## src/rtl/down_counter_timer.sv

```systemverilog
//------------------------------------------------------------------------------
// Module   : down_counter_timer
// Brief    : Loadable down-counter / countdown timer, one-shot or periodic.
// Revision : 1.0 - initial release
//------------------------------------------------------------------------------
`default_nettype none

module down_counter_timer #(
  parameter int WIDTH = 8
) (
  input  logic             clk,
  input  logic             resetn,
  input  logic             i_load,
  input  logic [WIDTH-1:0] i_load_value,
  input  logic             i_start,
  input  logic             i_enable,
  input  logic             i_periodic,
  input  logic             i_abort,
  output logic [WIDTH-1:0] o_count,
  output logic             o_busy,
  output logic             o_tc,
  output logic             o_done
);

  typedef enum logic [1:0] {
    ST_IDLE = 2'd0,
    ST_RUN  = 2'd1,
    ST_DONE = 2'd2
  } state_t;

  localparam logic [WIDTH-1:0] C_ZERO = '0;
  localparam logic [WIDTH-1:0] C_ONE  = {{(WIDTH-1){1'b0}}, 1'b1};

  state_t           state_q, state_d;
  logic [WIDTH-1:0] count_q, count_d;
  logic [WIDTH-1:0] reload_q, reload_d;
  logic             tc_q, tc_d;
  logic             busy_q, done_q;
  logic [WIDTH-1:0] w_next_val;

  // Same-cycle load bypasses the reload register for both start and reload.
  assign w_next_val = i_load ? i_load_value : reload_q;

  always_comb begin
    state_d  = state_q;
    count_d  = count_q;
    reload_d = reload_q;
    tc_d     = 1'b0;
    if (i_abort) begin
      state_d = ST_IDLE;
    end else if (i_start && (state_q != ST_RUN)) begin
      if (i_load) reload_d = i_load_value;
      if (w_next_val == C_ZERO) begin
        tc_d    = 1'b1;
        count_d = C_ZERO;
        state_d = i_periodic ? ST_IDLE : ST_DONE;
      end else begin
        count_d = w_next_val;
        state_d = ST_RUN;
      end
    end else begin
      if (i_load) begin
        reload_d = i_load_value;
        if (state_q != ST_RUN) begin
          count_d = i_load_value;
          state_d = ST_IDLE;
        end
      end
      if ((state_q == ST_RUN) && i_enable) begin
        if (count_q > C_ONE) begin
          count_d = count_q - C_ONE;
        end else begin
          // Terminal (count of 0 in RUN is unreachable but also treated as terminal, so no wrap).
          tc_d = 1'b1;
          if (i_periodic && (w_next_val != C_ZERO)) begin
            count_d = w_next_val;
          end else begin
            count_d = C_ZERO;
            state_d = ST_DONE;
          end
        end
      end
    end
  end

  always_ff @(posedge clk) begin
    if (!resetn) begin
      state_q  <= ST_IDLE;
      count_q  <= C_ZERO;
      reload_q <= C_ZERO;
      tc_q     <= 1'b0;
      busy_q   <= 1'b0;
      done_q   <= 1'b0;
    end else begin
      state_q  <= state_d;
      count_q  <= count_d;
      reload_q <= reload_d;
      tc_q     <= tc_d;
      busy_q   <= (state_d == ST_RUN);
      done_q   <= (state_d == ST_DONE);
    end
  end

  assign o_count = count_q;
  assign o_busy  = busy_q;
  assign o_tc    = tc_q;
  assign o_done  = done_q;

endmodule

`default_nettype wire

```

## config.mk

```make
export PLATFORM = asap7
export DESIGN_NAME = down_counter_timer
export DESIGN_NICKNAME = d
export VERILOG_FILES = /design/src/rtl/down_counter_timer.sv
export SDC_FILE = /design/constraint.sdc
export NUM_CORES = 1
export LEC_CHECK = 0
export BUFFER_PORTS_ARGS = -buffer_cell BUFx2_ASAP7_75t_R
export CORE_ASPECT_RATIO = 1.25
export CORE_MARGIN = 2
export CORE_UTILIZATION = 40
export CORNER = BC
export CTS_CLUSTER_DIAMETER = 8
export DETAILED_ROUTE_END_ITERATION = 10
export SYNTH_ARGS = -nofsm -noshare
export SYNTH_HDL_FRONTEND = slang
export SYNTH_SLANG_ARGS = --single-unit
```

## constraint.sdc

```tcl
# times in ps, capacitances in fF
create_clock -name clk -period 480 [get_ports clk]
set_input_delay 24 -clock clk [delete_from_list [all_inputs] [get_ports clk]]
set_output_delay 24 -clock clk [all_outputs]
set_load 0.5 [all_outputs]
```

==> results by stage, run 1 <==
CTS:
- The post-CTS setup buffer count is 0.
- The worst-skew pair later-pin latency is 35 ps.
- After clock tree synthesis, the clock-pin slew on the worst setup and hold paths is around 27 ps.
- The buffer cell driving the clock tree root is BUFx2_ASAP7_75t_R.
- CTS built an H-tree with a depth of 1.
- Clock tree synthesis inserted a total of 3 buffers.
- The clock tree from TritonCTS is done.
- In this run the deepest clock path goes through 2 buffers.
- For this design, the sink count on the clock tree is 21.
- The count of hold buffers inserted by post-cts repair is 0.
- The quantity of gates resized following cts is 0.

Timing:
- The setup-violating endpoint count in the final report is 0.
- After routing, the total negative slack on setup checks comes to 0 ps.
- Timing would allow up to 4340 MHz.
- The final max-slew violation count was 0.
- The worst clock skew is 2.58 ps.
- Setup repair after global routing left no endpoint under its margin.
- The transition time at the pin with the least slew margin is between 70 and 80 ps.
- Of the available clock period, the critical path in the final layout requires 48.0%.
- Measured against its own limit, the worst slew margin works out to 75.5%.
- Subtracting the final worst setup slack from the clock period gives approximately 230 ps.
- The count of final hold-check violations was 0.

Final layout:
- The proportion of layout cells with a drive suffix above 1 is a little under two fifths.
- The final layout contains about 220 nets.
- In the layout the commonest cells are 29 x BUFx2_ASAP7_75t_R, 21 x DFFHQNx1_ASAP7_75t_R, 20 x AO21x1_ASAP7_75t_R.
- Cells fill a little under half of the core in the end.
- The number of antenna diodes in the final layout is 0.
- The library cell used most frequently in the layout, excluding fill and tap cells, is BUFx2_ASAP7_75t_R.
- The signed area change from the synthesized netlist to the final layout is 12.9%.
- The layout has ~290 filler cells.

Floorplan:
- The placeable core region is around 51 µm².
- In this run the horizontal extent of the chip is approximately 11 µm.
- The die area is ~130 µm².
- The count of pins on the block boundary is 26.
- The vertical die dimension is approximately 12 µm.
- Once the floorplan was initialized, standard cells occupied between 40% and 50% of the core.
- The floorplan has 29 rows.

Routing:
- The first TritonRoute pass finished after 4 iterations.
- The initial DRC count is 27.
- The routed wirelength normalized by instance count is 1.83 µm.
- The remaining antenna violation count after routing is 0.
- The per-cell via count in the routed design is roughly 6.8.
- For this block, the routed nets add up to ~470 µm of wire.
- After detailed routing, the number of remaining DRC violations is 0.
- The via count is ~1,700.

Pwr:
- The total leakage power is ~14 nW.
- The power per cell area is roughly 7000 nW/µm².
- The worst-case IR drop observed on VDD is between 1 and 1.5 mV.

Synthesis:
- The netlist area before placement is around 21 µm².
- For this run, the leading register cell type out of synthesis is DFFHQNx1_ASAP7_75t_R.
- The net count of the mapped netlist is between 150 and 200.
- Counting every instance in the synthesized netlist gives 183.
- The per-instance average area after synthesis is between 0.1 and 0.15 µm².
- For this run, the number of Yosys warnings is 1.
- The share of the Yosys chip area taken by registers is between 20 and 30%.
- The proportion of register bits with asynchronous set or reset after synthesis is 0%.
- Of the post-synthesis cell area, the dominant cell type holds roughly 29%.
- Sorting the synthesized cells by area gives the leading types as DFFHQNx1_ASAP7_75t_R 29%, OA211x2_ASAP7_75t_R 9.8%, AO21x1_ASAP7_75t_R 8.2%.
- Of all cell types, the one taking the most synthesized area is DFFHQNx1_ASAP7_75t_R.
- Synthesis inferred 21 register bits.
- The number of distinct library cells after synthesis is 27.

Outcome:
- The run finished with clean final reports.

Setup path:
- The kind of critical path is flip-flop to flip-flop.
- For the worst setup path, the data arrival time is 266 ps.
- The worst setup path is launched from a flip-flop.
- The nature of the critical path endpoint is a flip-flop.
- The maximum net fanout on the critical path is 13.
- The required arrival time at the worst endpoint is 516 ps.

Global routing:
- The global route total overflow is 0.
- Entering global routing, the biggest net connects 22 pins.
- The wire length of the first global-routing pass is ~770 µm.
- The total routing resource utilization after global routing is about 4.5%.
- The number of global-route vias before repair is 1,624.

Place:
- The placed wire-length estimate is 380 µm.
- The count of buffers added on input and output ports is 25.
- The final weighted congestion of routability-driven global placement is around 0.54.

Flow run:
- The total of max-cap violations is 0.

Min path:
- The class of the tightest hold or removal check is primary input to flip-flop.
[registers in the layout, indices dropped and copies added (netlist names)]
name and flops:
o_count 8, o_done 1, reload_q 8, o_busy 1
o_tc 1, state_q 2
[cell type report]
| class | instances | area, µm² | area share [%] |
|---|---|---|---|
| Sequential cell | 21 | 6.12 | 25.3 |
| Multi-Input combinational cell | 133 | 13.5 | 55.6 |
| Inverter | 17 | 0.802 | 3.32 |
| Timing Repair Buffer | 25 | 1.82 | 7.53 |
| Clock buffer | 4 | 0.292 | 1.21 |
| Tap cell | 58 | 1.69 | 6.99 |
[cell usage after synthesis, types with 2 or more instances]
library cell / count
AO221x1_ASAP7_75t_R: 3
INVx1_ASAP7_75t_R: 14
AO32x1_ASAP7_75t_R: 2
AND2x2_ASAP7_75t_R: 10
INVx2_ASAP7_75t_R: 2
OR3x1_ASAP7_75t_R: 7
AND3x1_ASAP7_75t_R: 13
BUFx6f_ASAP7_75t_R: 2
AO21x1_ASAP7_75t_R: 20
NOR2x1_ASAP7_75t_R: 11
AOI21x1_ASAP7_75t_R: 3
DFFHQNx1_ASAP7_75t_R: 21
OA22x2_ASAP7_75t_R: 4
OA211x2_ASAP7_75t_R: 18
OAI21x1_ASAP7_75t_R: 2
BUFx2_ASAP7_75t_R: 9
NAND2x1_ASAP7_75t_R: 17
XNOR2x2_ASAP7_75t_R: 3
OA21x2_ASAP7_75t_R: 6
OR5x1_ASAP7_75t_R: 2
AND4x1_ASAP7_75t_R: 8
[per-stage QoR]
stage | power (mW) | instance area (µm²) | instances | hold WS, ps | worst slack (ps)
after global routing | 0.174 | 24.2 | 258 | 11.1 | 242
after floorplan | 0.132 | 21.4 | 183 | 35.1 | 276
after global placement | 0.139 | 23.9 | 254 | 51.5 | 252
after CTS | 0.170 | 24.2 | 258 | 10.6 | 252
final | 0.169 | 24.2 | 258 | 11.1 | 250
after detailed placement | 0.139 | 23.9 | 254 | 51.1 | 247
[metal layers]
metal  global-route usage, %  routed length, µm  vias to the layer above
M1                         -                  -                      692
M2                      9.14                173                      932
M3                      9.32                234                       97
M4                      1.25                 39                       21
M5                      1.81                 25                        0
M6                         0                  0                        0
M7                         0                  0                        -
[cells by family (layout without fill, tap and decap cells)]
family,Yosys count,in the layout,synth area share [%]
buffers and inverters,29,46,8.58
DFF,21,21,28.6
xor gates and xnor gates,3,3,2.25
AOI/OAI and AO/OA,60,60,30.8
and+or+nand+nor,70,70,29.8
[worst paths after layout]
kind | start | cells after the start | slack, ps | to
worst max-delay path | state_q[1] | 6 | 250 | o_count[0]
worst min-delay path | i_load_value[2] | 2 | 11 | reload_q[2]
worst max register to register | state_q[1] | 6 | 250 | o_count[0]
worst min register to register | reload_q[3] | 2 | 60 | reload_q[3]
[worst max-delay path, stage by stage, from the launching register on]
cell and delay (ps):
DFFHQNx1_ASAP7_75t_R 50, INVx2_ASAP7_75t_R 14, OR3x1_ASAP7_75t_R 50, AO21x1_ASAP7_75t_R 41
AO221x1_ASAP7_75t_R 27, AO221x1_ASAP7_75t_R 21, OA211x2_ASAP7_75t_R 25
[power by group]
part           leakage [nW]  switching [mW]  total, mW  internal [mW]
logic                  10.6          0.0284     0.0596         0.0312
registers              3.41         0.00632     0.0775         0.0712
clock network         0.174          0.0209     0.0320         0.0112
Power figures use the tool's default switching activity.
==> inputs of run 2 (changes only) <==
clock period = 220 ps   (was 480 ps; I/O delays follow)
==> results by stage, run 2 (same netlist as run 1, synthesis figures left out) <==
Setup path:
- The worst register-to-register path begins at o_count[5].
- Walking the worst path, the cells encountered are AND4x1, AND4x1, NAND2x1, AO21x1, NAND2x1, OA211x2.
- The most critical setup path has its startpoint at o_count[5].
- The number of buffers and inverters on the critical path is 0 (-1).
- The critical path is of the flip-flop to flip-flop type.
- The largest delay contributor family on the critical path is simple AND/OR/NAND/NOR gates.
- The maximum net fanout on the critical path is 9 (-4).
- The cell with the largest stage delay on the worst path is DFFHQNx1_ASAP7_75t_R.
- The length in cells of the worst reg-to-reg path is 6 (unchanged).
- The worst setup path is launched from a flip-flop.
- The endpoint of the worst register-to-register path is o_done.
- The required arrival time at the worst endpoint is 250 ps (-266 ps).
- The nature of the critical path endpoint is a flip-flop.
- The stage delay of the slowest cell on the critical path is 50 ps (about the same).
- The setup slack of the worst register-to-register path was 9 ps (-240 ps).
- The critical path arrival is 241 ps (-25 ps).

Place:
- The final weighted congestion of routability-driven global placement is 0.527 (-2.6%).
- The number of I/O port buffers is 25 (unchanged).
- The worst-case setup slack after placement was 7.18 ps (-240 ps).
- The placed wire-length estimate is 391 µm (+2.8%).

Outcome:
- The flow ran to the end, and the final reports show no timing, DRC or antenna violations.

Final layout:
- The number of nets in the finished design is 225 (+4.2%).
- The signed area change from the synthesized netlist to the final layout is 17.1%.
- The library cell used most frequently in the layout, excluding fill and tap cells, is BUFx2_ASAP7_75t_R.
- Leaving out fill and tap cells, the most frequent cells in the layout are 30 x BUFx2_ASAP7_75t_R, 21 x DFFHQNx1_ASAP7_75t_R, 20 x AO21x1_ASAP7_75t_R.
- The proportion of layout cells with a drive suffix above 1 is 39.7% (+2.7 points).
- The antenna diode count came to 0 (unchanged).

Timing:
- The worst clock skew is 2.80 ps (+0.226 ps).
- The worst path setup slack after routing is 9.18 ps (-240 ps).
- The transition time at the pin with the least slew margin was 66.4 ps (-11.9 ps).
- The count of final hold-check violations is 0 (unchanged).
- The final max-slew violation count came to 0 (unchanged).
- The sum of negative setup slack is 0 ps (unchanged).
- The part of the cycle the worst path needs is 95.8% (+48 points).
- The minimum period implied by the final worst setup slack is 211 ps (-19.6 ps).
- The setup-violating endpoint count in the final report is 0 (unchanged).
- The headroom to the max-slew limit is 79.3% (+3.7 points).
- Setup repair after global routing left no endpoint under its margin.
- The highest achievable clock rate is 4740 MHz (+9.3%).

Routing:
- The per-cell via count in the routed design is 6.60 (-2.3%).
- The residual DRC count was 0 (unchanged).
- The overall routed net length came to 482 µm (+2.1%).
- The via count was 1,761 (+1.1%).
- The initial DRC count is 49 (+81%).
- The first-pass iteration count of the detailed router was 2 (-2).
- The remaining antenna violation count after routing is 0 (unchanged).
- The routed wirelength normalized by instance count came to 1.81 µm (-1.3%).

Global routing:
- The total routing resource utilization after global routing is 4.57% (+0.11 points).
- The global route total overflow came to 0 (unchanged).
- The wire length of the first global-routing pass is 778 µm (+1.4%).
- The maximum number of pins on one net before global-route repair is 22 (unchanged).
- The number of global-route vias before repair is 1,654 (+1.8%).

Pwr:
- The largest vdd supply drop is 2.57 mV (+120%).
- The power per cell area was 15,100 nW/µm² (+120%).
- The total leakage power is 15.2 nW (+7.2%).
- The total power draw is 380 µW (+120%).

CTS:
- The cell sitting at the root of the clock tree is a BUFx2_ASAP7_75t_R.
- The TritonCTS buffer count is 3 (unchanged).
- The count of hold buffers inserted by post-cts repair is 1 (+1).
- The number of clock sinks seen by CTS is 21 (unchanged).
- TritonCTS built the clock tree.
- The number of H-tree branching levels came to 1 (unchanged).
- The quantity of gates resized following cts is 0 (unchanged).
- The clock tree buffer depth is 2 (unchanged).
- The CTS clock-pin slew for the worst setup and hold paths is 27 ps (about the same).
- The worst-skew pair later-pin latency is 36 ps (about the same).
- The post-CTS setup buffer count came to 0 (unchanged).

Floorplan:
- The placement row count is 29 (unchanged).
- The placeable core region came to 50.7 µm² (unchanged).
- The die area is 128 µm² (unchanged).
- The count of pins on the block boundary is 26 (unchanged).
- The die width is 10.5 µm (unchanged).
- The vertical die dimension is 12.2 µm (unchanged).
- The initial core utilization is 42.2% (unchanged).

Min path:
- The worst hold path stage count is 3 (+1).
- The worst hold path begins at i_load_value[5].
- The path with the worst hold slack has its endpoint at o_count[5].
- The class of the tightest hold or removal check is primary input to flip-flop.

Flow run:
- The total of max-cap violations came to 0 (unchanged).
run 2: cell types whose count changed in the layout (fill, tap and decap cells not counted), sizes merged:
cell,change
BUF,+9
run 2: worst max path at each step:
stage,depth (start not counted),end,slack (ps)
2_1_floorplan,7,o_count[0],16
3_3_place_gp,6,o_done,9
3_5_place_dp,6,o_done,7
4_1_cts,6,o_done,10
5_1_grt,6,o_done,2
6_report,6,o_done,9
run 2: per-stage QoR:
step | cells | cell area [µm²] | util (%) | hold WS, ps
2_1_floorplan | 183 | 21.4 | - | 22.1
3_3_place_gp | 262 | 24.7 | 48.7 | 38.4
3_5_place_dp | 262 | 24.7 | 48.7 | 38.5
4_1_cts | 267 | 25.1 | 49.4 | 3.64
5_1_grt | 267 | 25.1 | 49.4 | 2.13
6_report | 267 | 25.1 | 49.4 | 4.37
run 2: cell type report:
cell class,count,area [µm²]
tap,58,1.69
inverter,17,0.802
fill,281,25.7
multi-input combinational,133,13.5
clock buffer,4,0.292
sequential,21,6.12
timing repair buffer,34,2.71
run 2: power breakdown:
group | switching, mW | internal, mW | leakage [nW]
combinational | 0.0678 | 0.0762 | 11.6
sequential | 0.00998 | 0.155 | 3.41
clock | 0.0460 | 0.0244 | 0.174
total | 0.124 | 0.256 | 15.2
run 2: routing by layer:
metal  track usage (%)  wire length [µm]
M2                9.21               176
M3                9.48               241
M4                1.63                41
M5                1.78                23
M6                   0                 0
M7                   0                 0
run 2: worst min-delay path: cells and delay by family:
kind | cells | cell delay [ps]
AO/OA/AOI/OAI | 2 | 29
buffers and inverters | 1 | 13
==> inputs of run 3 (changes only) <==
--- a/config.mk
+++ b/config.mk
@@ -7,2 +7,3 @@
 export LEC_CHECK = 0
+export ABC_CLOCK_PERIOD_IN_PS = 220
 export BUFFER_PORTS_ARGS = -buffer_cell BUFx2_ASAP7_75t_R
@@ -14,2 +15,3 @@
 export DETAILED_ROUTE_END_ITERATION = 10
+export GPL_TIMING_DRIVEN = 0
 export SYNTH_ARGS = -nofsm -noshare
==> constraint.sdc (replaced) <==
# times in ps, capacitances in fF
create_clock -name clk -period 220 [get_ports clk]
set_input_delay 44 -clock clk [delete_from_list [all_inputs] [get_ports clk]]
set_output_delay 44 -clock clk [all_outputs]
set_load 0.5 [all_outputs]
==> results by stage, run 3 (same netlist as run 1, synthesis figures left out) <==
Outcome:
- The run finished with clean final reports.

CTS:
- The number of H-tree branching levels is 1 (unchanged).
- The post-CTS setup buffer count is 0 (unchanged).
- The worst-skew pair later-pin latency is 35 ps (about the same).
- The clock tree buffer depth is 2 (unchanged).
- The number of clock sinks seen by CTS was 21 (unchanged).
- The buffer cell driving the clock tree root is BUFx2_ASAP7_75t_R.
- The count of hold buffers inserted by post-cts repair is 0 (-1).
- The quantity of gates resized following cts is 0 (unchanged).
- The clock tree from TritonCTS is done.
- The TritonCTS buffer count is 3 (unchanged).
- The CTS clock-pin slew for the worst setup and hold paths is 27 ps (about the same).

Setup path:
- For this design, the slowest cell found on the critical path is DFFHQNx1_ASAP7_75t_R.
- Walking the worst path, the cells encountered are AND4x1, AND4x1, BUFx6f, AND3x1, AND2x2, AO221x1, OA211x2.
- The maximum net fanout on the critical path is 10 (+1).
- The kind of critical path is flip-flop to flip-flop.
- The length in cells of the worst reg-to-reg path is 7 (+1).
- The most repeated library cell on the critical path is AND4x1_ASAP7_75t_R.
- The setup slack of the worst register-to-register path is 6 ps (-3 ps).
- In this run the critical register-to-register path is captured at o_count[0].
- The stage delay of the slowest cell on the critical path was 57 ps (+7 ps).
- The source of the worst register-to-register timing path is o_count[7].
- The required arrival time at the worst endpoint is 248 ps (-2 ps).
- The nature of the critical path endpoint is a flip-flop.
- STA classifies the critical path startpoint as a flip-flop.
- The critical path arrival is 242 ps (about the same).

Final layout:
- Leaving out fill and tap cells, the most frequent cells in the layout are 35 x BUFx2_ASAP7_75t_R, 21 x DFFHQNx1_ASAP7_75t_R, 20 x AO21x1_ASAP7_75t_R.
- The proportion of layout cells with a drive suffix above 1 is 39.7% (unchanged).
- The commonest non-fill, non-tap cell in the layout is BUFx2_ASAP7_75t_R.
- The post-route cell area was 25.0 µm² (-0.29%).
- The final non-filler cell total is 267 (unchanged).
- The number of fill cells was 300 (+6.8%).
- The share of the core filled with cells in the final layout is 49.3% (-0.14 points).
- The signed area change from the synthesized netlist to the final layout is 16.7%.
- The antenna diode count is 0 (unchanged).
- The number of nets in the finished design is 225 (unchanged).

Routing:
- The overall routed net length is 501 µm (+3.9%).
- The routed wirelength normalized by instance count is 1.88 µm (+3.9%).
- The per-cell via count in the routed design is 6.74 (+2.2%).
- The M4 wirelength from detailed routing is 34 µm (-17%).
- The remaining antenna violation count after routing was 0 (unchanged).
- The length of routed wiring on M2 is 180 µm (+2.3%).
- The M3 wirelength from detailed routing is 261 µm (+8.3%).
- The first-pass iteration count of the detailed router came to 4 (+2).
- The residual DRC count is 0 (unchanged).
- The initial DRC count is 33 (-33%).
- The via count is 1,800 (+2.2%).

Min path:
- The class of the tightest hold or removal check is primary input to flip-flop.
- The startpoint identified for the worst hold timing path is i_load_value[2].
- The worst hold path terminates at reload_q[2].
- The worst hold path stage count is 2 (-1).

Pwr:
- The total power draw is 377 µW (-0.69%).
- The total leakage power was 15.0 nW (-1.5%).
- The power per cell area is 15,100 nW/µm² (-0.40%).
- The largest vdd supply drop came to 2.08 mV (-19%).

Timing:
- Setup repair after global routing left no endpoint under its margin.
- The sum of negative setup slack is 0 ps (unchanged).
- The setup-violating endpoint count in the final report came to 0 (unchanged).
- The worst clock skew is 2.85 ps (+0.0422 ps).
- The part of the cycle the worst path needs is 97.3% (+1.4 points).
- The transition time at the pin with the least slew margin was 43.3 ps (-23.0 ps).
- The minimum period implied by the final worst setup slack was 214 ps (+3.15 ps).
- The count of final hold-check violations is 0 (unchanged).
- The minimum hold slack is 31.7 ps (+27.3 ps).
- The worst path setup slack after routing is 6.03 ps (-3.15 ps).
- The highest achievable clock rate is 4670 MHz (-1.5%).
- The headroom to the max-slew limit came to 86.5% (+7.2 points).
- The final max-slew violation count was 0 (unchanged).

Floorplan:
- The count of pins on the block boundary came to 26 (unchanged).
- The die width is 10.5 µm (unchanged).
- The initial core utilization came to 42.2% (unchanged).
- The placement row count was 29 (unchanged).
- The vertical die dimension is 12.2 µm (unchanged).
- The placeable core region is 50.7 µm² (unchanged).
- The die area is 128 µm² (unchanged).

Global routing:
- The wire length of the first global-routing pass is 808 µm (+3.9%).
- The total routing resource utilization after global routing is 4.75% (+0.18 points).
- The maximum number of pins on one net before global-route repair was 12 (-45%).
- The global route total overflow is 0 (unchanged).
- The number of global-route vias before repair is 1,759 (+6.3%).

Place:
- The worst-case setup slack after placement came to 5.37 ps (-1.81 ps).
- The cell total after placement is 263 (+0.38%).
- The number of I/O port buffers is 22 (-12%).
- The placed wire-length estimate is 411 µm (+5.2%).
- The cell area after placement came to 24.7 µm² (unchanged).
- The final weighted congestion of routability-driven global placement is 0.527 (about the same).

Flow run:
- The total of max-cap violations is 0 (unchanged).
==> run 3: changes by cell type in the layout (fill, tap and decap cells not counted) <==
cell               previous run  this run
BUFx2_ASAP7_75t_R            30        35
BUFx3_ASAP7_75t_R             6         1
==> run 3: worst max-delay path by stage <==
| stage | start | end | slack (ps) | depth (start not counted) |
|---|---|---|---|---|
| 5_1_grt | o_count[7] | o_count[0] | 0.07 | 7 |
| 3_3_place_gp | o_count[7] | o_count[0] | 6 | 7 |
| 2_1_floorplan | o_count[7] | o_count[0] | 16 | 7 |
| 3_5_place_dp | o_count[7] | o_count[0] | 5 | 7 |
| 6_report | o_count[7] | o_count[0] | 6 | 7 |
| 4_1_cts | o_count[7] | o_count[0] | 7 | 7 |
==> run 3: critical path, delay by kind of cell (launching register included) <==
| kind | cells | cell delay, ps |
|---|---|---|
| AND/OR/NAND/NOR | 4 | 93 |
| AO/OA/AOI/OAI | 2 | 36 |
| flip-flops | 1 | 57 |
| buffers and inverters | 1 | 19 |
==> run 3: layout make-up <==
cell class | count | area [µm²] | area share [%]
timing repair buffer | 22 | 1.60 | 6.41
inverter | 17 | 0.802 | 3.21
clock buffer | 4 | 0.292 | 1.17
tap | 58 | 1.69 | 6.76
buffer | 12 | 1.04 | 4.14
multi-input combinational | 133 | 13.5 | 53.8
sequential | 21 | 6.12 | 24.5
==> run 3: per-layer routing <==
metal | vias to the layer above | GRT usage [%] | share of wire [%]
M6 | 0 | 0 | 0
M1 | 710 | - | -
M5 | 0 | 1.78 | 4.8
M7 | - | 0 | 0
M3 | 88 | 10.4 | 52
M2 | 982 | 9.31 | 36
M4 | 20 | 1.28 | 6.8
==> run 3: power by group <==
| group | total, mW | switching, mW | leakage [nW] | internal [mW] |
|---|---|---|---|---|
| sequential | 0.166 | 0.0107 | 3.41 | 0.155 |
| clock | 0.0691 | 0.0447 | 0.174 | 0.0244 |
| combinational | 0.142 | 0.0674 | 11.4 | 0.0746 |
| total | 0.377 | 0.123 | 15.0 | 0.254 |
